**src/rtl/wishbone_wrr_arbiter.sv**
```systemverilog
// Round-robin Wishbone arbiter for four masters, with an ACK-count fairness quota.
// Optional stalled-cycle watchdog enabled by defining WB_ARB_TIMEOUT_EN.
module wishbone_wrr_arbiter #(
    parameter int unsigned QUOTA   = 8,
    parameter int unsigned TIMEOUT = 255,
    parameter int unsigned CNT_W   = 8
) (
    input  logic       CLK,
    input  logic       RST,
    input  logic [3:0] CYC_I,
    input  logic       ACK_I,
    output logic [1:0] GNT,
    output logic [3:0] GNT_mux,
    output logic       CYC,
    output logic       QUOTA_EXP,
    output logic       ERR_O
);

    typedef enum logic [1:0] {
        StIdle  = 2'd0,
        StBusy  = 2'd1,
        StAbort = 2'd2
    } state_e;

    localparam logic [CNT_W-1:0] QuotaMax = CNT_W'(QUOTA);

    state_e           state_q, state_d;
    logic [1:0]       gnt_q, gnt_d;
    logic [CNT_W-1:0] ack_cnt_q, ack_cnt_d;

    // The current grant is the round-robin pointer: it is scanned last.
    function automatic logic [1:0] rr_pick(input logic [1:0] ptr, input logic [3:0] req);
        logic [1:0] pick;
        logic [1:0] cand;
        pick = ptr;
        for (int i = 4; i >= 1; i--) begin
            cand = ptr + 2'(i);
            if (req[cand]) pick = cand;
        end
        return pick;
    endfunction

    assign GNT       = gnt_q;
    assign GNT_mux   = 4'b0001 << gnt_q;
    assign CYC       = (state_q == StBusy) & CYC_I[gnt_q] & ~RST;
    assign QUOTA_EXP = (state_q == StBusy) & (ack_cnt_q == QuotaMax) & (|(CYC_I & ~GNT_mux));

`ifdef WB_ARB_TIMEOUT_EN
    localparam logic [CNT_W-1:0] TimeoutLast = CNT_W'(TIMEOUT - 1);

    logic [CNT_W-1:0] wait_cnt_q, wait_cnt_d;
    logic             err_q, err_d;

    assign ERR_O = err_q;
`else
    assign ERR_O = 1'b0;
`endif

    always_comb begin
        state_d   = state_q;
        gnt_d     = gnt_q;
        ack_cnt_d = ack_cnt_q;
`ifdef WB_ARB_TIMEOUT_EN
        wait_cnt_d = wait_cnt_q;
        err_d      = 1'b0;
`endif
        case (state_q)
            StIdle: begin
                ack_cnt_d = '0;
`ifdef WB_ARB_TIMEOUT_EN
                wait_cnt_d = '0;
`endif
                if (|CYC_I) begin
                    gnt_d   = rr_pick(gnt_q, CYC_I);
                    state_d = StBusy;
                end
            end
            StBusy: begin
                if (CYC && ACK_I && (ack_cnt_q != QuotaMax)) begin
                    ack_cnt_d = ack_cnt_q + CNT_W'(1);
                end
`ifdef WB_ARB_TIMEOUT_EN
                if (CYC) begin
                    if (ACK_I) begin
                        wait_cnt_d = '0;
                    end else if (wait_cnt_q == TimeoutLast) begin
                        err_d   = 1'b1;
                        state_d = StAbort;
                    end else begin
                        wait_cnt_d = wait_cnt_q + CNT_W'(1);
                    end
                end
`endif
                // Release never coincides with an abort: CYC is low once CYC_I[GNT] drops.
                if (!CYC_I[gnt_q]) state_d = StIdle;
            end
            StAbort: begin
`ifdef WB_ARB_TIMEOUT_EN
                if (!CYC_I[gnt_q]) state_d = StIdle;
`else
                state_d = StIdle;
`endif
            end
            default: state_d = StIdle;
        endcase
    end

    always_ff @(posedge CLK) begin
        if (RST) begin
            state_q   <= StIdle;
            gnt_q     <= 2'd0;
            ack_cnt_q <= '0;
`ifdef WB_ARB_TIMEOUT_EN
            wait_cnt_q <= '0;
            err_q      <= 1'b0;
`endif
        end else begin
            state_q   <= state_d;
            gnt_q     <= gnt_d;
            ack_cnt_q <= ack_cnt_d;
`ifdef WB_ARB_TIMEOUT_EN
            wait_cnt_q <= wait_cnt_d;
            err_q      <= err_d;
`endif
        end
    end

endmodule

```
**config.mk**
```make
export PLATFORM = ihp-sg13g2
export DESIGN_NAME = wishbone_wrr_arbiter
export DESIGN_NICKNAME = d
export VERILOG_FILES = /design/src/rtl/wishbone_wrr_arbiter.sv
export SDC_FILE = /design/constraint.sdc
export NUM_CORES = 1
export LEC_CHECK = 0
export ABC_AREA = 1
export BUFFER_PORTS_ARGS = -buffer_cell sg13g2_buf_2
export CORE_MARGIN = 25
export CORE_UTILIZATION = 35
export CTS_CLUSTER_DIAMETER = 120
export CTS_CLUSTER_SIZE = 6
export DETAILED_ROUTE_END_ITERATION = 8
export MAX_ROUTING_LAYER = Metal4
export PLACE_DENSITY = 0.6
export SYNTH_ARGS = -nofsm -noshare
export SYNTH_HDL_FRONTEND = slang
export SYNTH_SLANG_ARGS = --single-unit
```
**constraint.sdc**
```tcl
create_clock -name CLK -period 1.75 [get_ports CLK]
set_clock_uncertainty 0.15 [all_clocks]
set_input_delay 0.0875 -clock CLK [delete_from_list [all_inputs] [get_ports CLK]]
set_output_delay 0.0875 -clock CLK [all_outputs]
set_load 0.005 [all_outputs]
```
==> results of run 1 <==
## cells by family (layout without fill, tap and decap cells)
| kind of cell | count (synthesis) | after routing | synth area share, % |
|---|---|---|---|
| and+or+nand+nor | 88 | 88 | 49.5 |
| xor gates and xnor gates | 1 | 1 | 0.976 |
| buffers and inverters | 12 | 30 | 9.27 |
| AOI/OAI and AO/OA | 5 | 5 | 3.05 |
| DFF | 11 | 11 | 36.2 |
| other | 2 | 12 | 0.976 |
## registers in the layout, indices dropped and copies added, names as in the netlist
register	flops
ack_cnt_q	8
GNT	2
state_q	1
## timing repair
| item | CTS | global route |
|---|---|---|
| setup buffers | 0 | 0 |
| hold buffers | 1 | 0 |
| endpoints found under the hold margin | 4 | 0 |
## worst paths after layout
| kind | to | from | slack [ns] | depth (start not counted) |
|---|---|---|---|---|
| worst max-delay path | GNT[0] | GNT[0] | 0.41 | 8 |
| worst min register to register | ack_cnt_q[6] | ack_cnt_q[6] | 0.17 | 2 |
| worst min-delay path | state_q[0] | CYC_I[0] | 0.04 | 3 |
| worst max register to register | GNT[0] | GNT[0] | 0.41 | 8 |
## worst register-to-register path, stage delays in order (launching register included)
cell and delay [ns]:
dfrbpq_1 0.32, buf_1 0.18, xor2_1 0.17, nand2_1 0.09, nor2b_1 0.09, nand2_1 0.05, nand2_1 0.06, nand2_1 0.04
nor2b_1 0.09
## metal layers
layer   GRT usage (%)  vias up  share of wire [%]
Metal5              -        -                  0
Metal4              0        0               0.34
Metal3           5.32        6                 50
Metal2           6.13      311                 49
Metal1              -      421                  -
## power breakdown
part	internal [mW]	switching (mW)	total (mW)
Clock	0.0361	0.0551	0.0913
Combinational	0.137	0.157	0.294
Sequential	0.371	0.0270	0.398
## cells in the final DEF, fill, tap and decap left out, types with 3 or more instances in the layout
master,instances
buf_2,17
dfrbpq_1,11
inv_1,9
nand2_1,32
nand2_2,5
nand2b_1,4
nand3_1,8
nor2_1,18
nor2_2,4
nor2b_1,8
nor2b_2,3
nor3_1,5
o21ai_1,3
tiehi,11
## layout make-up
cell class | instances | share of cell area [%]
multi-input combinational | 94 | 47.6
clock inverter | 1 | 0.325
sequential | 11 | 32.2
inverter | 9 | 3.68
timing repair buffer | 17 | 9.43
tie | 12 | 5.20
clock buffer | 3 | 1.63
==> metrics.txt, run 1 <==
gr usage total=under 10%; Power Density=about 470 mW/mm^2; status=completed; class of the worst hold path=in2reg; Power Total=0.784 mW; Final Wtd Congestion=0.630; Worst-path clk slew=0.07 ns; Initial Utilization=between 30% and 40%; Mean Syn Cell Area=12.5 sq um; Cells after Synth=119; Ports=16; TritonCTS buffer count=3; Die W=115 microns; die height=between 100 and 150 microns; Yosys top cell area share=between 30% and 40%; TAP cells=0; final hold vios=0; max incr delay on CP=0.32 ns; IO buf count=14; setup TNS=0 ns; WL/cell=18.1 microns; area delta synth->final=12.6%; leading cell type by number of instances after synthesis=nand2_1; Critical Path RT=between 1.5 and 2 ns; warnings from Yosys=1; RSZ-0062 raised after global routing=no; f_max=about 0.75 GHz; Routed Metal2 length=around 1300 microns; clk root buf=buf_2; routed wire length on Metal3=1330 microns; max-fanout violation count=0; dpl ws=approximately 0.43 ns; Via density=between 5 and 6; Max-Cap Viols=0; CTS Sinks=11; cell taking the most area after synthesis=dfrbpq_1; layout cell share with drive strength beyond 1=about a fifth; Inst Count DP=approximately 140; Detailed Place HPWL=2220 microns; # nets final=between 150 and 200; CP Max Fanout=7; Final Max Slew Viols=0; Finished Layout Cells=147; Buf+Inv Stages, Crit Path=1; vias in the first global route=roughly 800; Crit path max-delay family=simple AND/OR/NAND/NOR gates; CP Capture Type=register; grt ovf=0; routed wl Metal4=around 9 microns; initial antenna violation count=0; Post-DP Area=around 0.0016 sq mm; Leak=about 140 nW; minimum clock period=1.34 ns; residual DRC count=0; Routed Antenna Nets=0; Arr. time, crit path=~1.2 ns; CTS max path bufs=2; # rows=16; Final period util=76.6%; PnR worst setup slack=approximately 0.41 ns; fin area=~0.0017 sq mm; fill cell count=around 260; Diodes inserted=0; DRT iter0 DRCs=34; synth top area cells=dfrbpq_1 (36%), nand2_1 (16%), nor2_1 (8.8%); Critical Path Source Type=register; Mapped Area=between 0.001 and 0.0015 sq mm; DRT Wirelength=2660 microns; first-pass GRT wire length=4370 microns; Slew headroom=just over 90%; Critical-path top delay cell=dfrbpq_1; Die Footprint=0.0133 sq mm; Synth Flop Type=dfrbpq_1; Final Util=a little over two fifths; Core Footprint=0.00389 sq mm; cts repair resizes=0; vias=roughly 740; FF+latch count, synth=11; sequential fraction of the synthesis area=a little over a third; final setup vio count=0; library cells used by synthesis=21; critical path class=reg2reg; worst path cell trace=buf_1, xor2_1, nand2_1, nor2b_1, nand2_1, nand2_1, nand2_1, nor2b_1; Reg area=539 sq um; DRT Pass-1 Iters=4; largest net degree at the start of global routing=8; Worst-Skew Late Latency=about 0.17 ns; Critical Path Most Common Cell=nand2_1; maximum vdd drop=around 0.004 V; Least-Margin Pin Slew=~0.21 ns; H-tree depth=1; Multi-input gate area=797 sq um; hold slack final=between 0.03 and 0.04 ns; Commonest cells post-synth=nand2_1 (32), nor2_1 (18), dfrbpq_1 (11); TritonCTS clock tree=built
No activity file was read; power rests on OpenSTA's default activity.
==> run 2: changes to the inputs <==
==> constraint.sdc (replaced) <==
create_clock -name CLK -period 1.3 [get_ports CLK]
set_clock_uncertainty 0.15 [all_clocks]
set_input_delay 0.065 -clock CLK [delete_from_list [all_inputs] [get_ports CLK]]
set_output_delay 0.065 -clock CLK [all_outputs]
set_load 0.005 [all_outputs]
==> run 2 against run 1 <==
  * Global-route usage rose by 0.052 points
  * Hold slack got worse by 0.021 ns
  * Critical path type is now in2reg
  * Sequential power up 35%
  * Sequential share of layout area decreased by 0.44 points
  * Critical endpoint unchanged
  * Routed wire length up 2.1%
  * Via count shrank 2.7%
  * First-iteration DRC count is 2.9% higher
==> metrics.txt, run 2 (synthesis gave the netlist of run 1 again) <==
status=completed (unchanged); # rows=16 (unchanged); Switching Share=30.4% (was 30.5%); Via density=4.82 (was 5.02); CP Capture Type=register (unchanged); Final period util=a little over nine tenths; TAP cells=0 (unchanged); DRT iter0 DRCs=35 (was 34); die height=115 microns (unchanged); layout cell share with drive strength beyond 1=21.5% (was 20.4%); Die W=115 microns (unchanged); Initial Utilization=38.2% (unchanged); DRT Pass-1 Iters=4 (unchanged); initial antenna violation count=0 (unchanged); commonest non-fill, non-tap cells in the layout=nand2_1 (32), nor2_1 (17), buf_2 (17), tiehi (11), dfrbpq_1 (10) (was nand2_1 (32), nor2_1 (18), buf_2 (17), dfrbpq_1 (11), tiehi (11)); maximum vdd drop=0.00494 V (was 0.00411 V); final hold vios=0 (unchanged); max reg flops=8 (unchanged); Max-Cap Viols=0 (unchanged); first-pass GRT wire length=4380 microns (was 4370 microns); CTS Sinks=11 (unchanged); Final Max Slew Viols=0 (unchanged); area delta synth->final=14.5% (was 12.6%); Slew headroom=93.6% (was 91.6%); WL/cell=18.2 microns (was 18.1 microns); critical path class=in2reg (was reg2reg); Die Footprint=0.0133 sq mm (unchanged); gr usage total=4.00% (was 3.95%); class of the worst hold path=in2reg (unchanged); Clk pwr share=11.4% (was 11.6%); Ports=16 (unchanged); Arr. time, crit path=1.11 ns (was 1.24 ns); final setup vio count=0 (unchanged); Leak=140 nW (was 141 nW); Detailed Place HPWL=2320 microns (was 2220 microns); reg2reg path depth=9 (was 8); minimum clock period=approximately 1.2 ns; commonest non-fill, non-tap cell in the layout=nand2_1 (unchanged); Worst-path clk slew=0.07 ns (about the same); CTS max path bufs=2 (unchanged); Core Footprint=0.00389 sq mm (unchanged); combinational power share=37.9% (was 37.6%); vias in the first global route=765 (was 803); IO buf count=14 (unchanged); Least-Margin Pin Slew=0.162 ns (was 0.211 ns); dpl ws=0.0301 ns (was 0.434 ns); Final Wtd Congestion=0.631 (was 0.630); residual DRC count=0 (unchanged); Hold Crit Depth=3 (unchanged); RSZ-0062 raised after global routing=no (unchanged); # nets final=157 (was 155); grt ovf=0 (unchanged); largest net degree at the start of global routing=9 (was 8); TritonCTS buffer count=3 (unchanged); max-fanout violation count=0 (unchanged); Power Density=622 mW/mm^2 (was 468 mW/mm^2); vias=718 (was 738); Routed Antenna Nets=0 (unchanged); Critical Path RT=1.19 ns (was 1.65 ns); H-tree depth=1 (unchanged); Seq pwr share=50.7% (was 50.8%); Critical Path Source Type=input port (was register); f_max=around 0.8 GHz; CP Max Fanout=4 (was 7); clk root buf=buf_2 (unchanged); TritonCTS clock tree=built (unchanged); setup TNS=0 ns (unchanged); DRT Wirelength=2710 microns (was 2660 microns); Top reg by flops=ack_cnt_q (unchanged); Diodes inserted=0 (unchanged); P_sw=0.323 mW (was 0.239 mW); Cell Int Power=0.738 mW (was 0.545 mW); PnR worst setup slack=0.0775 ns (was 0.409 ns); Worst-Skew Late Latency=0.17 ns (about the same)
==> run 2: path summary, 6_finish.rpt <==
check	startpoint	endpoint	slack [ns]
setup / recovery	CYC_I[0]	GNT[0]	0.08
hold / removal	CYC_I[3]	state_q[0]	0.02
setup reg to reg	GNT[0]	GNT[0]	0.11
hold reg to reg	ack_cnt_q[5]	ack_cnt_q[5]	0.18
==> run 2: power groups by stage <==
stage          logic (mW)  registers, mW  clock network [mW]
2_1_floorplan       0.359          0.525                   0
3_3_place_gp        0.397          0.545                   0
3_5_place_dp        0.403          0.546                   0
4_1_cts             0.407          0.536               0.128
5_1_grt             0.451          0.542               0.141
6_report            0.402          0.538               0.121
==> run 2: final cells by class <==
cell class              count  area, sq um
clock buffers               3         27.2
flip-flops and latches     11          541
multi-input cells          94          800
repair buffers             19          181
fillers                   256         2190
tie cells                  12         87.1
clock inverters             1         5.44
inverters                   9         61.7
==> run 2: worst max-delay path, cell delays in order <==
cell,delay (ns)
dlygate4sd3_1,0.36
buf_2,0.09
nand2_1,0.04
nand2_1,0.07
nor2_1,0.07
nor2b_1,0.15
nor2b_2,0.07
nand3_1,0.04
nand2_1,0.05
nor2b_1,0.10
==> run 2: timing repair <==
item,4_1_cts,5_1_grt
setup endpoints to repair,0,10
endpoints found under the hold margin,3,0
hold buffers,2,0
gates resized for setup,0,2
setup buffers,0,0
==> run 2: through the flow <==
stage          power, mW  cell area, sq um  instances  utilization (%)  hold WS, ns
3_3_place_gp       0.941              1630        143             42.0        0.138
3_5_place_dp       0.949              1630        143             42.0        0.141
6_report            1.06              1700        149             43.8       0.0173
5_1_grt             1.13              1700        149             43.8       0.0261
4_1_cts             1.07              1700        149             43.7      0.00202
2_1_floorplan      0.884              1560        129                -       0.0445
==> run 2: per-layer routing <==
layer   global-route usage, %  wire, microns
Metal2                   6.26           1410
Metal3                   5.34           1290
Metal4                      0             11
Metal5                      -              0
==> run 3: changes to the inputs <==
--- a/config.mk
+++ b/config.mk
@@ -5,7 +5,6 @@
 export SDC_FILE = /design/constraint.sdc
 export NUM_CORES = 1
 export LEC_CHECK = 0
-export ABC_AREA = 1
 export BUFFER_PORTS_ARGS = -buffer_cell sg13g2_buf_2
 export CORE_MARGIN = 25
 export CORE_UTILIZATION = 35
@@ -14,6 +13,7 @@
 export DETAILED_ROUTE_END_ITERATION = 8
 export MAX_ROUTING_LAYER = Metal4
 export PLACE_DENSITY = 0.6
+export RECOVER_POWER = 50
 export SYNTH_ARGS = -nofsm -noshare
 export SYNTH_HDL_FRONTEND = slang
 export SYNTH_SLANG_ARGS = --single-unit
==> run 3 against run 2 <==
  * Clock power about the same
  * Global-route usage up 0.57 points
  * Flip-flop and latch count did not move
  * Worst setup slack worse by 0.074 ns
  * Routed wire length rose by 6.3%
  * Synthesized area fell by 5.0%
  * Core utilization rose by 2.3 points
  * First-iteration DRC count is 8.6% higher
  * Hold slack better by 0.028 ns
  * Critical endpoint is now ack_cnt_q[1]
  * Via count is 12% higher
  * Critical path depth fell by 3
==> metrics.txt, run 3 <==
Power Density=605 mW/mm^2 (was 622 mW/mm^2); CTS max path bufs=2 (unchanged); Yosys top cell area share=38.1% (was 36.2%); minimum clock period=1.30 ns (was 1.22 ns); Mapped Area=0.00141 sq mm (was 0.00149 sq mm); TAP cells=0 (unchanged); setup slack, reg-to-reg=0.003 ns (was 0.11 ns); TritonCTS buffer count=3 (unchanged); Mean Syn Cell Area=13.9 sq um (was 12.5 sq um); library cells used by synthesis=27 (was 21); Commonest cells post-synth=dfrbpq_1 (11), o21ai_1 (10), nand2_1 (9) (was nand2_1 (32), nor2_1 (18), dfrbpq_1 (11)); CP Max Fanout=8 (was 4); RSZ-0062 raised after global routing=yes (was no); Diodes inserted=0 (unchanged); Arr. time, crit path=1.20 ns (was 1.11 ns); first-pass GRT wire length=4720 microns (was 4380 microns); CP Capture Type=register (unchanged); Critical Path RT=1.20 ns (was 1.19 ns); P_sw=0.291 mW (was 0.323 mW); vias in the first global route=786 (was 765); Detailed Place HPWL=2260 microns (was 2320 microns); status=completed (unchanged); Routed Antenna Nets=0 (unchanged); dpl ws=0.0284 ns (was 0.0301 ns); Ports=16 (unchanged); Die W=114 microns (was 115 microns); hold path start=CYC_I[1] (was CYC_I[3]); Worst-Skew Late Latency=0.17 ns (about the same); max-fanout violation count=0 (unchanged); residual DRC count=0 (unchanged); Initial Utilization=37.2% (was 38.2%); DRT iter0 DRCs=38 (was 35); leading cell type by number of instances after synthesis=dfrbpq_1 (was nand2_1); largest net degree at the start of global routing=9 (unchanged); Crit Reg-Reg Startpoint=GNT[0] (unchanged); vias=804 (was 718); Seq pwr share=50.2% (was 50.7%); IO buf count=14 (unchanged); initial antenna violation count=0 (unchanged); layout cell share with drive strength beyond 1=17.0% (was 21.5%); max reg flops=8 (unchanged); Core Footprint=0.00380 sq mm (was 0.00389 sq mm); f_max=0.771 GHz (was 0.818 GHz); Clk pwr share=11.7% (was 11.4%); synth top area cells=dfrbpq_1 (38%), o21ai_1 (6.4%), a21oi_1 (5.1%) (was dfrbpq_1 (36%), nand2_1 (16%), nor2_1 (8.8%)); fill cell count=252 (was 256); DRT Wirelength=2880 microns (was 2710 microns); grt ovf=0 (unchanged); Least-Margin Pin Slew=0.163 ns (was 0.162 ns); Hold EP=GNT[1] (was state_q[0]); Critical Path Source Type=register (was input port); H-tree depth=1 (unchanged); Inst Count DP=133 (was 143); clk root buf=buf_2 (unchanged); warnings from Yosys=1 (unchanged); class of the worst hold path=in2reg (unchanged); Final Max Slew Viols=0 (unchanged); Slew headroom=93.5% (was 93.6%); final setup vio count=0 (unchanged); commonest non-fill, non-tap cell in the layout=buf_2 (was nand2_1); reg2reg path depth=7 (was 9); Via density=5.70 (was 4.82); Switching Share=27.5% (was 30.4%); Final Wtd Congestion=0.581 (was 0.631); Top reg by flops=ack_cnt_q (unchanged); FF+latch count, synth=11 (unchanged); PnR worst setup slack=0.00306 ns (was 0.0775 ns); cell taking the most area after synthesis=dfrbpq_1 (unchanged); combinational power share=38.2% (was 37.9%); WL/cell=20.4 microns (was 18.2 microns); Synth Flop Type=dfrbpq_1 (unchanged); commonest non-fill, non-tap cells in the layout=buf_2 (18), buf_1 (12), tiehi (11), dfrbpq_1 (10), o21ai_1 (10) (was nand2_1 (32), nor2_1 (17), buf_2 (17), tiehi (11), dfrbpq_1 (10)); maximum vdd drop=0.00480 V (was 0.00494 V); Final period util=99.8% (was 94.0%); TritonCTS clock tree=built (unchanged); # nets final=149 (was 157); die height=114 microns (was 115 microns); Cells after Synth=102 (was 119); sequential fraction of the synthesis area=38.1% (was 36.2%); # rows=16 (unchanged); Finished Layout Cells=141 (was 149); Worst-path clk slew=0.07 ns (about the same); area delta synth->final=24.0% (was 14.5%); Hold Crit Depth=4 (was 3); critical path class=reg2reg (was in2reg); CTS Sinks=11 (unchanged); DRT Pass-1 Iters=4 (unchanged); Cell Int Power=0.769 mW (was 0.738 mW); gr usage total=4.57% (was 4.00%); Max-Cap Viols=0 (unchanged); Leak=131 nW (was 140 nW); final hold vios=0 (unchanged); Die Footprint=0.0129 sq mm (was 0.0133 sq mm); reg2reg end=ack_cnt_q[1] (was GNT[0])
[run 3: cell count changes after synthesis, moves of 4 or more]
cell	change
a21oi_1	+6
nand2_1	-23
nand2_2	-5
nor2_1	-12
nor2_2	-4
o21ai_1	+7
[run 3: timing repair]
action                     4_1_cts  5_1_grt
hold buffers                     1        0
setup buffers                    1        2
setup endpoints to repair        1       11
pin swaps                        1       12
hold endpoints to repair         1        0
resized for setup                1        9
[run 3: area by class of cell]
class | instances | area, sq um | share of cell area (%)
clock buffer | 3 | 27.2 | 1.55
clock inverter | 1 | 5.44 | 0.311
inverter | 7 | 38.1 | 2.17
multi-input combinational | 77 | 777 | 44.3
sequential | 11 | 541 | 30.8
tie | 12 | 87.1 | 4.97
timing repair buffer | 30 | 278 | 15.8
[run 3: power by group through the flow]
stage / logic [mW] / clock network, mW / registers, mW
after detailed placement: 0.362 / 0 / 0.536
after CTS: 0.373 / 0.129 / 0.526
after global routing: 0.454 / 0.142 / 0.537
after floorplan: 0.257 / 0 / 0.528
final: 0.405 / 0.124 / 0.532
after global placement: 0.354 / 0 / 0.535
[run 3: logic make-up (layout without fill, tap and decap cells)]
group           Yosys count  count (layout)  synth area share [%]
flops                    11              11                  38.1
buf+inv                  12              41                  7.06
mux                       3               3                  3.85
simple gates             49              49                  32.1
other cells               2              12                  1.03
compound gates           25              25                  17.8
[run 3: critical path: stages (launching register included)]
cell	delay, ns
dfrbpq_2	0.22
buf_1	0.08
mux2_1	0.14
nand3_1	0.13
a21o_2	0.21
buf_2	0.10
o21ai_1	0.08
a21oi_1	0.07
[run 3: how the worst max path moves through the flow]
stage                     depth (start not counted)   start  slack (ns)      endpoint
final                                             7  GNT[0]       0.003  ack_cnt_q[1]
after global routing                              7  GNT[0]       -0.08  ack_cnt_q[1]
after CTS                                         7  GNT[0]        0.02        GNT[0]
after floorplan                                   7  GNT[0]         0.1  ack_cnt_q[7]
after global placement                            6  GNT[0]        0.05        GNT[0]
after detailed placement                          6  GNT[0]        0.03        GNT[0]
[run 3: per-stage QoR]
step | util (%) | setup TNS [ns] | total power, mW | instance area, sq um | hold slack [ns]
5_1_grt | 46.1 | -0.411 | 1.13 | 1750 | 0.0609
4_1_cts | 44.7 | 0 | 1.03 | 1700 | 0.0365
2_1_floorplan | - | 0 | 0.784 | 1490 | -0.0292
6_report | 46.1 | 0 | 1.06 | 1750 | 0.0453
3_5_place_dp | 43.1 | 0 | 0.899 | 1640 | 0.149
3_3_place_gp | 43.1 | 0 | 0.889 | 1640 | 0.149
[run 3: metal layers]
metal / GRT usage [%] / routed length (microns) / part of all wire, % / vias up
Metal3: 4.91 / 1180 / 41 / 15
Metal4: 0 / 54 / 1.9 / 0
Metal2: 8.71 / 1650 / 57 / 355
Metal5: - / 0 / 0 / -
Metal1: - / - / - / 434
